File: config.mk
export PLATFORM = asap7
export DESIGN_NAME = gb_cpu_decoder
export DESIGN_NICKNAME = d
export VERILOG_FILES = /design/src/rtl/gb_cpu_decoder.sv
export SDC_FILE = /design/constraint.sdc
export NUM_CORES = 1
export LEC_CHECK = 0
export BUFFER_PORTS_ARGS = -buffer_cell BUFx4_ASAP7_75t_R
export CAP_MARGIN = 40
export CORE_MARGIN = 1
export CORE_UTILIZATION = 57
export CORNER = BC
export CTS_BUF_LIST = BUFx4_ASAP7_75t_R BUFx8_ASAP7_75t_R
export DETAILED_ROUTE_END_ITERATION = 12
export PLACE_DENSITY_LB_ADDON = 0.12
export SYNTH_ARGS = -nofsm -noshare
export SYNTH_HDL_FRONTEND = slang
export SYNTH_SLANG_ARGS = --single-unit
File: constraint.sdc
# times in ps, capacitances in fF
create_clock -name clk -period 180 [get_ports clk]
set_input_delay 36 -clock clk [delete_from_list [all_inputs] [get_ports clk]]
set_output_delay 36 -clock clk [all_outputs]
set_load 1 [all_outputs]
File: src/rtl/gb_cpu_decoder.sv
// SM83 instruction decoder: turns the current opcode, CB-prefix flag and ISR request
// into a registered micro-schedule consumed by the CPU sequencer.

package gb_cpu_common_pkg;

   typedef enum logic [3:0] {
      ALU_NOP   = 4'd0,
      ALU_ADD   = 4'd1,
      ALU_ADC   = 4'd2,
      ALU_SUB   = 4'd3,
      ALU_SBC   = 4'd4,
      ALU_AND   = 4'd5,
      ALU_XOR   = 4'd6,
      ALU_OR    = 4'd7,
      ALU_CP    = 4'd8,
      ALU_INC   = 4'd9,
      ALU_DEC   = 4'd10,
      ALU_ADD16 = 4'd11,
      ALU_INC16 = 4'd12,
      ALU_DEC16 = 4'd13,
      ALU_ADDSP = 4'd14,
      ALU_CB    = 4'd15
   } alu_op_e;

   typedef struct packed {
      logic [2:0] m_cycles;
      alu_op_e    alu_op;
      logic [2:0] src;
      logic [2:0] dst;
      logic [1:0] rr;
      logic [1:0] cb_op;
      logic [2:0] cb_bit;
      logic       mem_rd;
      logic       mem_wr;
      logic       imm8;
      logic       is_cb;
      logic       is_isr;
      logic       halt;
      logic       unsupported;
   } schedule_t;

   localparam logic [2:0] REG_HL = 3'd6;
   localparam logic [2:0] REG_A  = 3'd7;
   localparam logic [1:0] RR_SP  = 2'd3;
   localparam logic [1:0] CB_BIT = 2'd1;

   localparam schedule_t SCHEDULE_RESET = schedule_t'({3'd1, 24'd0});

endpackage

module gb_cpu_decoder
   import gb_cpu_common_pkg::*;
(
   input  logic      clk,
   input  logic      rst_n,
   input  logic [7:0] opcode,
   input  logic      cb_prefix,
   input  logic      isr_cmd,
   output schedule_t schedule
);

   schedule_t  decoded;
   logic [2:0] r_hi;
   logic [2:0] r_lo;
   logic [1:0] rr_sel;

   assign r_hi   = opcode[5:3];
   assign r_lo   = opcode[2:0];
   assign rr_sel = opcode[5:4];

   always_comb begin
      // NOTE: every field gets a default first so no path through the case tree infers a latch.
      decoded          = '0;
      decoded.m_cycles = 3'd1;

      if (isr_cmd) begin
         decoded.m_cycles = 3'd5;
         decoded.mem_wr   = 1'b1;
         decoded.is_isr   = 1'b1;
         decoded.rr       = RR_SP;
      end else if (cb_prefix) begin
         decoded.alu_op = ALU_CB;
         decoded.is_cb  = 1'b1;
         decoded.cb_op  = opcode[7:6];
         decoded.cb_bit = r_hi;
         decoded.src    = r_lo;
         decoded.dst    = r_lo;
         if (r_lo == REG_HL) begin
            decoded.mem_rd = 1'b1;
            if (opcode[7:6] == CB_BIT) begin
               decoded.m_cycles = 3'd2;
            end else begin
               decoded.m_cycles = 3'd3;
               decoded.mem_wr   = 1'b1;
            end
         end
      end else begin
         unique case (opcode[7:6])
            2'b00: begin
               if (opcode != 8'h00) begin
                  case (r_lo)
                     3'b100, 3'b101: begin
                        decoded.alu_op = opcode[0] ? ALU_DEC : ALU_INC;
                        decoded.src    = r_hi;
                        decoded.dst    = r_hi;
                        if (r_hi == REG_HL) begin
                           decoded.m_cycles = 3'd3;
                           decoded.mem_rd   = 1'b1;
                           decoded.mem_wr   = 1'b1;
                        end
                     end
                     3'b011: begin
                        decoded.m_cycles = 3'd2;
                        decoded.alu_op   = opcode[3] ? ALU_DEC16 : ALU_INC16;
                        decoded.rr       = rr_sel;
                     end
                     3'b001: begin
                        // Only ADD HL,rr lives here; LD rr,nn is outside this decoder's scope.
                        if (opcode[3]) begin
                           decoded.m_cycles = 3'd2;
                           decoded.alu_op   = ALU_ADD16;
                           decoded.rr       = rr_sel;
                        end else begin
                           decoded.unsupported = 1'b1;
                        end
                     end
                     3'b110: begin
                        decoded.imm8 = 1'b1;
                        decoded.dst  = r_hi;
                        if (r_hi == REG_HL) begin
                           decoded.m_cycles = 3'd3;
                           decoded.mem_wr   = 1'b1;
                        end else begin
                           decoded.m_cycles = 3'd2;
                        end
                     end
                     default: decoded.unsupported = 1'b1;
                  endcase
               end
            end
            2'b01: begin
               if (opcode == 8'h76) begin
                  decoded.halt = 1'b1;
               end else begin
                  decoded.dst    = r_hi;
                  decoded.src    = r_lo;
                  decoded.mem_rd = (r_lo == REG_HL);
                  decoded.mem_wr = (r_hi == REG_HL);
                  if ((r_lo == REG_HL) || (r_hi == REG_HL)) decoded.m_cycles = 3'd2;
               end
            end
            2'b10: begin
               decoded.alu_op = alu_op_e'({1'b0, r_hi} + 4'd1);
               decoded.dst    = REG_A;
               decoded.src    = r_lo;
               if (r_lo == REG_HL) begin
                  decoded.m_cycles = 3'd2;
                  decoded.mem_rd   = 1'b1;
               end
            end
            2'b11: begin
               if (r_lo == 3'b110) begin
                  decoded.alu_op   = alu_op_e'({1'b0, r_hi} + 4'd1);
                  decoded.dst      = REG_A;
                  decoded.m_cycles = 3'd2;
                  decoded.imm8     = 1'b1;
               end else if (opcode == 8'hE8) begin
                  decoded.m_cycles = 3'd4;
                  decoded.alu_op   = ALU_ADDSP;
                  decoded.rr       = RR_SP;
                  decoded.imm8     = 1'b1;
               end else begin
                  decoded.unsupported = 1'b1;
               end
            end
         endcase
      end
   end

   // NOTE: the reset branch sits in the same always_ff as the clocked update, so an
   // asserted rst_n overrides the schedule immediately rather than at the next edge.
   always_ff @(posedge clk or negedge rst_n) begin
      if (!rst_n) schedule <= SCHEDULE_RESET;
      else        schedule <= decoded;
   end

endmodule

==> reports/results.ini, run 1 <==
[outcome]
status=finished, final reports clean

[cts]
cts_tree=done
postCtsSetupBuffers=0
numCtsBuffers=3
htree_levels=1
cts.sinks=27
cts.reportedPaths.clkPinSlew_ps=21
cts_buffer_depth=2
cts_resized=0
ctsHoldBuffers=0
root_buffer=BUFx4

[synthesis]
syn_area_um2=23.7
syn_avg_cell_area_um2=0.132
ys_ff_latch=27
yosys_warnings=1
synth.distinct_cells=37
syn_inst=179
yosysSeqAreaShare_pct=43.2

[layout]
layout.cells.non_filler=297
syn_to_final_growth_pct=29.9
regMostFlops=schedule
antenna_cells=0
top_regs=schedule: 27 flops
layout_commonest_cell=BUFx4
final_cell_mix=BUFx4, INVx1, DFFASRHQNx1, TIEHIx1, AO21x1
largest_reg_flops=27
nNetsFinal=264
drive_gt1_share_pct=38.6

[sta]
slew_violations=0
setup_viol=0
fin_crit_sh_pct=80.1
timing.hold.ws_ps=0.943
max_slew_margin_pct=84.6
timing.fmax_mhz=6930
fin_crit_ps=144
hold_viol=0
tightestPinTransition_ps=49.2
rsz0062_at_grt=false
setup_slack_ps=35.7

[detailed_routing]
drt_wl_total_um=459
dr_total_vias=1878
drcViolationCount=0
wl_per_cell_um=1.55
ant_nets=0
drtPass1Iterations=4
first_iter_violations=90
viasPerCell=6.32

[floorplanning]
ios=39
die_h_um=8.45
rows=23
core_um2=39.6
die_area_um2=71.4
die-width_um=8.45
start_util_pct=59.9

[worst_setup_path]
path_class=reg -> out
crit_required_ps=144
cp_max_fo=1
start_kind=flip-flop
cp-end-kind=output pin
cp.arrival_ps=108

[placed_design]
pre_cts_slack_ps=-0.577
placed_cells=293
numPortBuffers=38
dp.final_hpwl_um=375
gp_congestion=0.532

[pwr]
p_per_area_nw_per_um2=13700
vdd_ir_drop_max_uv=5240
total_power_w=0.000422
p_leak_nw=15.8

[global_route]
first_global_vias=1730
grt_usage_pct=8.46
grt_overflow_total=0
grt_start_max_net_pins=28
grt_pass1_wl_um=770

[min_path]
hold_path_depth=1
hp-start=isr_cmd
hold_path.class=in -> reg
hold_end=schedule[2]$_DFF_PN0_

[job]
maxCapViolations=0

power by group:
part / internal (W) / switching (W)
Clock: 0.0000534 / 0.0000633
Combinational: 0.0000690 / 0.0000656
Sequential: 0.000168 / 0.00000334
cell type report:
class                           count  area (µm²)
Inverter                           36        1.57
Tap cell                           46        1.34
Timing Repair Buffer               54        5.34
Sequential cell                    27        10.2
Multi-Input combinational cell    103        10.7
Tie cell                           27        1.18
Fill cell                         220        8.79
Clock buffer                        4       0.408
critical path: stages (launching register included):
cell and delay, ps:
DFFASRHQNx1 42, INVx1 8, BUFx4 18
Yosys cell counts:
cell,instances,area [µm²]
AOI21x1,1,0.117
AND2x2,14,1.22
DFFASRHQNx1,27,10.2
OR2x2,2,0.175
NAND2x1,4,0.350
OA31x2,1,0.219
XNOR2x1,1,0.175
AO221x2,1,0.160
AO32x1,5,0.583
OAI21x1,1,0.117
OR4x1,1,0.102
AND5x1,2,0.233
INVx1,36,1.57
AO22x2,1,0.146
BUFx4f,1,0.117
AO211x2,1,0.233
OA211x2,8,0.933
BUFx3,5,0.437
AO22x1,1,0.131
AND4x2,1,0.117
OAI22x1,1,0.146
AO21x1,19,1.66
NOR2x1,3,0.262
TIEHIx1,1,0.0437
NAND2x2,1,0.146
AND4x1,3,0.306
AND3x1,15,1.31
AO221x1,2,0.292
BUFx6f,2,0.292
XOR2x2,1,0.160
OR3x1,3,0.262
BUFx2,4,0.292
OR5x1,1,0.117
OA21x2,6,0.612
AO33x2,1,0.146
NOR3x1,1,0.160
OR3x2,1,0.102
layer usage:
| layer | GRT usage (%) | part of all wire [%] | vias to the layer above | wire length (µm) |
|---|---|---|---|---|
| M7 | 0 | 0 | - | 0 |
| M6 | 0 | 0 | 0 | 0 |
| M5 | 2.65 | 3.5 | 0 | 16 |
| M4 | 2.58 | 13 | 18 | 61 |
| M3 | 18.1 | 52 | 144 | 238 |
| M2 | 18.0 | 31 | 994 | 142 |
| M1 | - | - | 722 | - |
worst max-delay path by stage:
stage                     startpoint                      to  slack, ps
2_1_floorplan              opcode[6]  schedule[22]$_DFF_PN0_         14
5_1_grt        schedule[9]$_DFF_PN0_             schedule[9]         32
3_5_place_dp               opcode[0]  schedule[25]$_DFF_PN0_       -0.6
3_3_place_gp               opcode[0]  schedule[25]$_DFF_PN0_          3
4_1_cts        schedule[0]$_DFF_PN0_             schedule[0]         36
6_report       schedule[0]$_DFF_PN0_             schedule[0]         36
kinds of logic after synthesis:
family | Yosys count | synth area share, %
AOI/OAI and AO/OA | 49 | 23.2
xor gates and xnor gates | 2 | 1.42
buffers and inverters | 48 | 11.4
DFF | 27 | 43.2
other | 1 | 0.185
and+or+nand+nor | 52 | 20.6
stage by stage:
stage               area, µm²  utilization, %  TNS (ps)
floorplan                24.8               -         0
global placement         30.4            76.8         0
detailed placement       30.4            76.8    -0.577
CTS                      30.8            77.8         0
global route             30.8            77.8         0
finish                   30.8            77.8         0
(Power assumes the default switching activity.)
==> run 2, diff against run 1 <==
--- a/config.mk
+++ b/config.mk
@@ -5,10 +5,11 @@
 export SDC_FILE = /design/constraint.sdc
 export NUM_CORES = 1
 export LEC_CHECK = 0
+export ABC_AREA = 1
 export BUFFER_PORTS_ARGS = -buffer_cell BUFx4_ASAP7_75t_R
 export CAP_MARGIN = 40
 export CORE_MARGIN = 1
-export CORE_UTILIZATION = 57
+export CORE_UTILIZATION = 52
 export CORNER = BC
 export CTS_BUF_LIST = BUFx4_ASAP7_75t_R BUFx8_ASAP7_75t_R
 export DETAILED_ROUTE_END_ITERATION = 12
==> constraint.sdc (replaced) <==
# times in ps, capacitances in fF
create_clock -name clk -period 130 [get_ports clk]
set_input_delay 26 -clock clk [delete_from_list [all_inputs] [get_ports clk]]
set_output_delay 26 -clock clk [all_outputs]
set_load 1 [all_outputs]
==> reports/results.ini, run 2 <==
[synthesis]
yosys_warnings=1
syn_area_um2=27.4
synth.distinct_cells=30
syn_avg_cell_area_um2=0.127
synth_most_common_cell=INVx1
async_flop_share_pct=100
syn_inst=215
synth_flop_cell=DFFASRHQNx1
yosysSeqAreaShare_pct=37.4
synth_simple_gate_area_share_pct=27.9
synth_area_leaders=DFFASRHQNx1, INVx1, AND3x1
yosys.area.top_type=DFFASRHQNx1
synthAdderAreaFrac_pct=0
synth_xor_area_share_pct=0.586
synth_top_area_share_pct=37.4
ys_ff_latch=27
synth_comb_area_leader=simple AND/OR/NAND/NOR gates
synthTopCellsByCount=INVx1, DFFASRHQNx1, AND3x1, NAND2x1, NOR2x1
synth_compound_area_share_pct=19.3

[detailed_routing]
wl_per_cell_um=1.38
drt_wl_total_um=509
drcViolationCount=0
drtPass1Iterations=2
dr_total_vias=2034
first_iter_violations=24
ant_nets=0
viasPerCell=5.53

[global_route]
first_global_vias=1949
grt_pass1_wl_um=870
grt_start_max_net_pins=28
grt_overflow_total=0
grt_usage_pct=7.78

[worst_setup_path]
path_buf_inv=2
crit_family=flip-flops
crit_required_ps=104
path_class=reg -> out
start_kind=flip-flop
critPathCapture=schedule[14]
max_stage_delay_ps=41
slowest_stage=DFFASRHQNx1
cp.depth=2
crit_start=schedule[14]$_DFF_PN0_
cp-end-kind=output pin
cp_max_fo=1
crit_path_cell_trace=INVx1, BUFx4f
cp.arrival_ps=104

[pwr]
total_power_w=0.000654
p_per_area_nw_per_um2=17300
p_leak_nw=21.1
vdd_ir_drop_max_uv=4820

[job]
maxCapViolations=0

[cts]
postCtsSetupBuffers=0
cts_tree=done
htree_levels=1
numCtsBuffers=3
root_buffer=BUFx4
cts.sinks=27
cts_buffer_depth=2
cts.reportedPaths.clkPinSlew_ps=20

[layout]
final_cell_mix=INVx1, BUFx3, BUFx4f, DFFASRHQNx1, TIEHIx1
syn_to_final_growth_pct=38.3
layout_commonest_cell=INVx1
nNetsFinal=329
antenna_cells=0
regMostFlops=schedule
top_regs=schedule: 27 flops
largest_reg_flops=27
drive_gt1_share_pct=41.5

[sta]
timing.fmax_mhz=7700
hold_viol=0
max_slew_margin_pct=84.1
setup_viol=0
timing.hold.ws_ps=2.88
fin_crit_ps=130
rsz0062_at_grt=true
slew_violations=0
fin_crit_sh_pct=99.9
tightestPinTransition_ps=50.9

[placed_design]
gp_congestion=0.494
dp.final_hpwl_um=441
numPortBuffers=38

[min_path]
hold_path_depth=2
hold_path.class=in -> reg

[floorplanning]
start_util_pct=54.3
core_um2=50.4
ios=39
rows=26
die_area_um2=85.6
die-width_um=9.25
die_h_um=9.25

[outcome]
status=finished, final reports clean

==> run 2: cell count changes after synthesis, moves of 8 or more <==
cell,previous run,this run
NAND2x1,4,18
AOI21x1,1,12
NOR2x1,3,17
AND2x2,14,6
AO21x1,19,11
OA211x2,8,0
OAI21x1,1,13
==> run 2: logic make-up (layout without fill, tap and decap cells) <==
| kind of cell | after synthesis | in the layout |
|---|---|---|
| XOR/XNOR | 1 | 1 |
| AO/OA/AOI/OAI | 48 | 48 |
| flip-flops | 27 | 27 |
| AND/OR/NAND/NOR | 76 | 76 |
| other | 1 | 27 |
| buffers and inverters | 62 | 137 |
==> run 2: metrics by stage <==
| step | util [%] | setup slack [ps] | area [µm²] | setup TNS, ps | cells |
|---|---|---|---|---|---|
| after global routing | 75.0 | -4.42 | 37.8 | -73.5 | 368 |
| final | 75.0 | 0.169 | 37.8 | 0 | 368 |
| after global placement | 73.2 | -20.0 | 36.9 | -231 | 362 |
| after CTS | 75.0 | -0.658 | 37.8 | -1.88 | 368 |
| after floorplan | - | -12.8 | 28.8 | -114 | 241 |
| after detailed placement | 73.2 | -21.0 | 36.9 | -233 | 362 |
==> run 2: worst min-delay path by stage <==
| stage | from | to |
|---|---|---|
| 2_1_floorplan | rst_n | schedule[24]$_DFF_PN1_ |
| 3_3_place_gp | rst_n | schedule[4]$_DFF_PN0_ |
| 3_5_place_dp | rst_n | schedule[4]$_DFF_PN0_ |
| 4_1_cts | isr_cmd | schedule[2]$_DFF_PN0_ |
| 5_1_grt | isr_cmd | schedule[2]$_DFF_PN0_ |
| 6_report | isr_cmd | schedule[2]$_DFF_PN0_ |
==> run 2: layer usage <==
metal	global-route usage (%)	routed length (µm)	part of all wire, %	vias to the layer above
M5	2.37	17	3.3	0
M2	16.5	179	35	1088
M4	1.61	37	7.3	24
M7	0	0	0	-
M1	-	-	-	827
M3	17.1	275	54	95
M6	0	0	0	0
==> run 2: power by group <==
| part | total, W | switching (W) | leakage, nW | internal, W |
|---|---|---|---|---|
| clock | 0.000163 | 0.0000891 | 0.304 | 0.0000740 |
| sequential | 0.000237 | 0.00000480 | 2.96 | 0.000233 |
| combinational | 0.000254 | 0.000132 | 17.9 | 0.000122 |
==> run 2: area by class of cell <==
cell class / instances / area, µm²
inverter: 49 / 2.42
sequential: 27 / 10.2
tie: 27 / 1.18
fill: 286 / 12.6
multi-input combinational: 125 / 13.3
clock buffer: 4 / 0.408
tap: 52 / 1.52
timing repair buffer: 84 / 8.79
==> run 2: what timing repair did <==
| item | in CTS | in global routing |
|---|---|---|
| endpoints found under the setup margin | 27 | 27 |
| resized for setup | 27 | 0 |
| endpoints found under the hold margin | 28 | 0 |
| hold buffers | 2 | 0 |
==> run 3, diff against run 2 <==
--- a/config.mk
+++ b/config.mk
@@ -8,12 +8,10 @@
 export ABC_AREA = 1
 export BUFFER_PORTS_ARGS = -buffer_cell BUFx4_ASAP7_75t_R
 export CAP_MARGIN = 40
-export CORE_MARGIN = 1
-export CORE_UTILIZATION = 52
+export CORE_UTILIZATION = 30
 export CORNER = BC
 export CTS_BUF_LIST = BUFx4_ASAP7_75t_R BUFx8_ASAP7_75t_R
 export DETAILED_ROUTE_END_ITERATION = 12
-export PLACE_DENSITY_LB_ADDON = 0.12
 export SYNTH_ARGS = -nofsm -noshare
 export SYNTH_HDL_FRONTEND = slang
 export SYNTH_SLANG_ARGS = --single-unit
==> reports/results.ini, run 3 (synthesis gave the netlist of run 2 again) <==
[outcome]
status=complete, but fails checks
violations=setup timing

[floorplanning]
die-width_um=11.6
rows=35
die_area_um2=133
die_h_um=11.6
start_util_pct=30.5
core_um2=89.8
ios=39

[global_route]
grt_pass1_wl_um=920
grt_overflow_total=0
grt_usage_pct=5.25
grt_start_max_net_pins=28
first_global_vias=1957

[placed_design]
dp.final_hpwl_um=480
gp_congestion=0.580
pre_cts_slack_ps=-20.5
numPortBuffers=38

[worst_setup_path]
cp.arrival_ps=106
path_class=reg -> out
cp_max_fo=1
start_kind=flip-flop
cp-end-kind=output pin
crit_required_ps=104

[detailed_routing]
viasPerCell=5.18
wl_per_cell_um=1.41
wl_m2_um=212
drt_wl_total_um=551
drtPass1Iterations=2
drcViolationCount=0
wl_m4_um=32
wl_m3_um=281
dr_total_vias=2025
first_iter_violations=18
ant_nets=0

[sta]
hold_viol=0
tightestPinTransition_ps=53.6
max_slew_margin_pct=83.2
setup_slack_ps=-1.65
timing.fmax_mhz=7600
fin_tns_setup_ps=-10.0
fin_crit_sh_pct=101
slew_violations=0
rsz0062_at_grt=true
setup_viol=14
timing.hold.ws_ps=0.681
fin_crit_ps=132

[pwr]
p_leak_nw=21.2
p_per_area_nw_per_um2=17100
vdd_ir_drop_max_uv=4490

[layout]
largest_reg_flops=27
layout_commonest_cell=BUFx3
regMostFlops=schedule
final_cell_mix=BUFx3, INVx1, BUFx4f, DFFASRHQNx1, TIEHIx1
drive_gt1_share_pct=42.4
nNetsFinal=334
top_regs=schedule: 27 flops
syn_to_final_growth_pct=41.2
antenna_cells=0

[cts]
root_buffer=BUFx4
numCtsBuffers=3
cts_buffer_depth=2
cts_tree=done
postCtsSetupBuffers=0
htree_levels=1
cts.reportedPaths.clkPinSlew_ps=22
cts.sinks=27

[min_path]
hold_path.class=in -> async

[job]
maxCapViolations=0

-- run 3: where the power goes --
group / internal, W / leakage [nW] / switching (W) / total [W]
sequential: 0.000232 / 2.96 / 0.00000474 / 0.000237
combinational: 0.000124 / 17.9 / 0.000133 / 0.000257
clock: 0.0000741 / 0.304 / 0.0000903 / 0.000164
total: 0.000431 / 21.2 / 0.000228 / 0.000659
-- run 3: timing repair --
action | in CTS | in global routing
hold buffers | 1 | 0
gates resized for setup | 27 | 0
cloned | 0 | 0
endpoints found under the setup margin | 27 | 27
pin swaps | 0 | 0
hold endpoints to repair | 27 | 0
-- run 3: layer usage --
metal / part of all wire, % / global-route usage (%)
M2: 38 / 11.7
M3: 51 / 10.9
M4: 5.8 / 0.892
M5: 4.4 / 2.00
M6: 0 / 0
M7: 0 / 0
-- run 3: how the worst max path moves through the flow --
| stage | from | endpoint |
|---|---|---|
| 2_1_floorplan | opcode[0] | schedule[25]$_DFF_PN0_ |
| 3_3_place_gp | opcode[0] | schedule[25]$_DFF_PN0_ |
| 3_5_place_dp | opcode[0] | schedule[24]$_DFF_PN1_ |
| 4_1_cts | schedule[21]$_DFF_PN0_ | schedule[21] |
| 5_1_grt | schedule[22]$_DFF_PN0_ | schedule[22] |
| 6_report | schedule[21]$_DFF_PN0_ | schedule[21] |
-- run 3: cell type report --
type                            instances  area [µm²]
Fill cell                             504        51.2
Multi-Input combinational cell        125        13.3
Sequential cell                        27        10.2
Timing Repair Buffer                   89        9.07
Inverter                               49        2.42
Tap cell                               70        2.04
Tie cell                               27        1.18
Clock buffer                            4       0.408
-- run 3: critical path, stage by stage (launching register included) --
cell	delay [ps]
DFFASRHQNx1	42
INVx1	9
BUFx4f	13
-- run 3: per-stage QoR --
| step | cell area [µm²] | std cells | power [W] | utilization, % |
|---|---|---|---|---|
| detailed placement | 37.8 | 386 | 0.000499 | 42.0 |
| finish | 38.6 | 391 | 0.000659 | 43.0 |
| floorplan | 28.8 | 241 | 0.000404 | - |
| CTS | 38.6 | 391 | 0.000664 | 43.0 |
| global route | 38.6 | 391 | 0.000684 | 43.0 |
| global placement | 37.8 | 386 | 0.000498 | 42.0 |
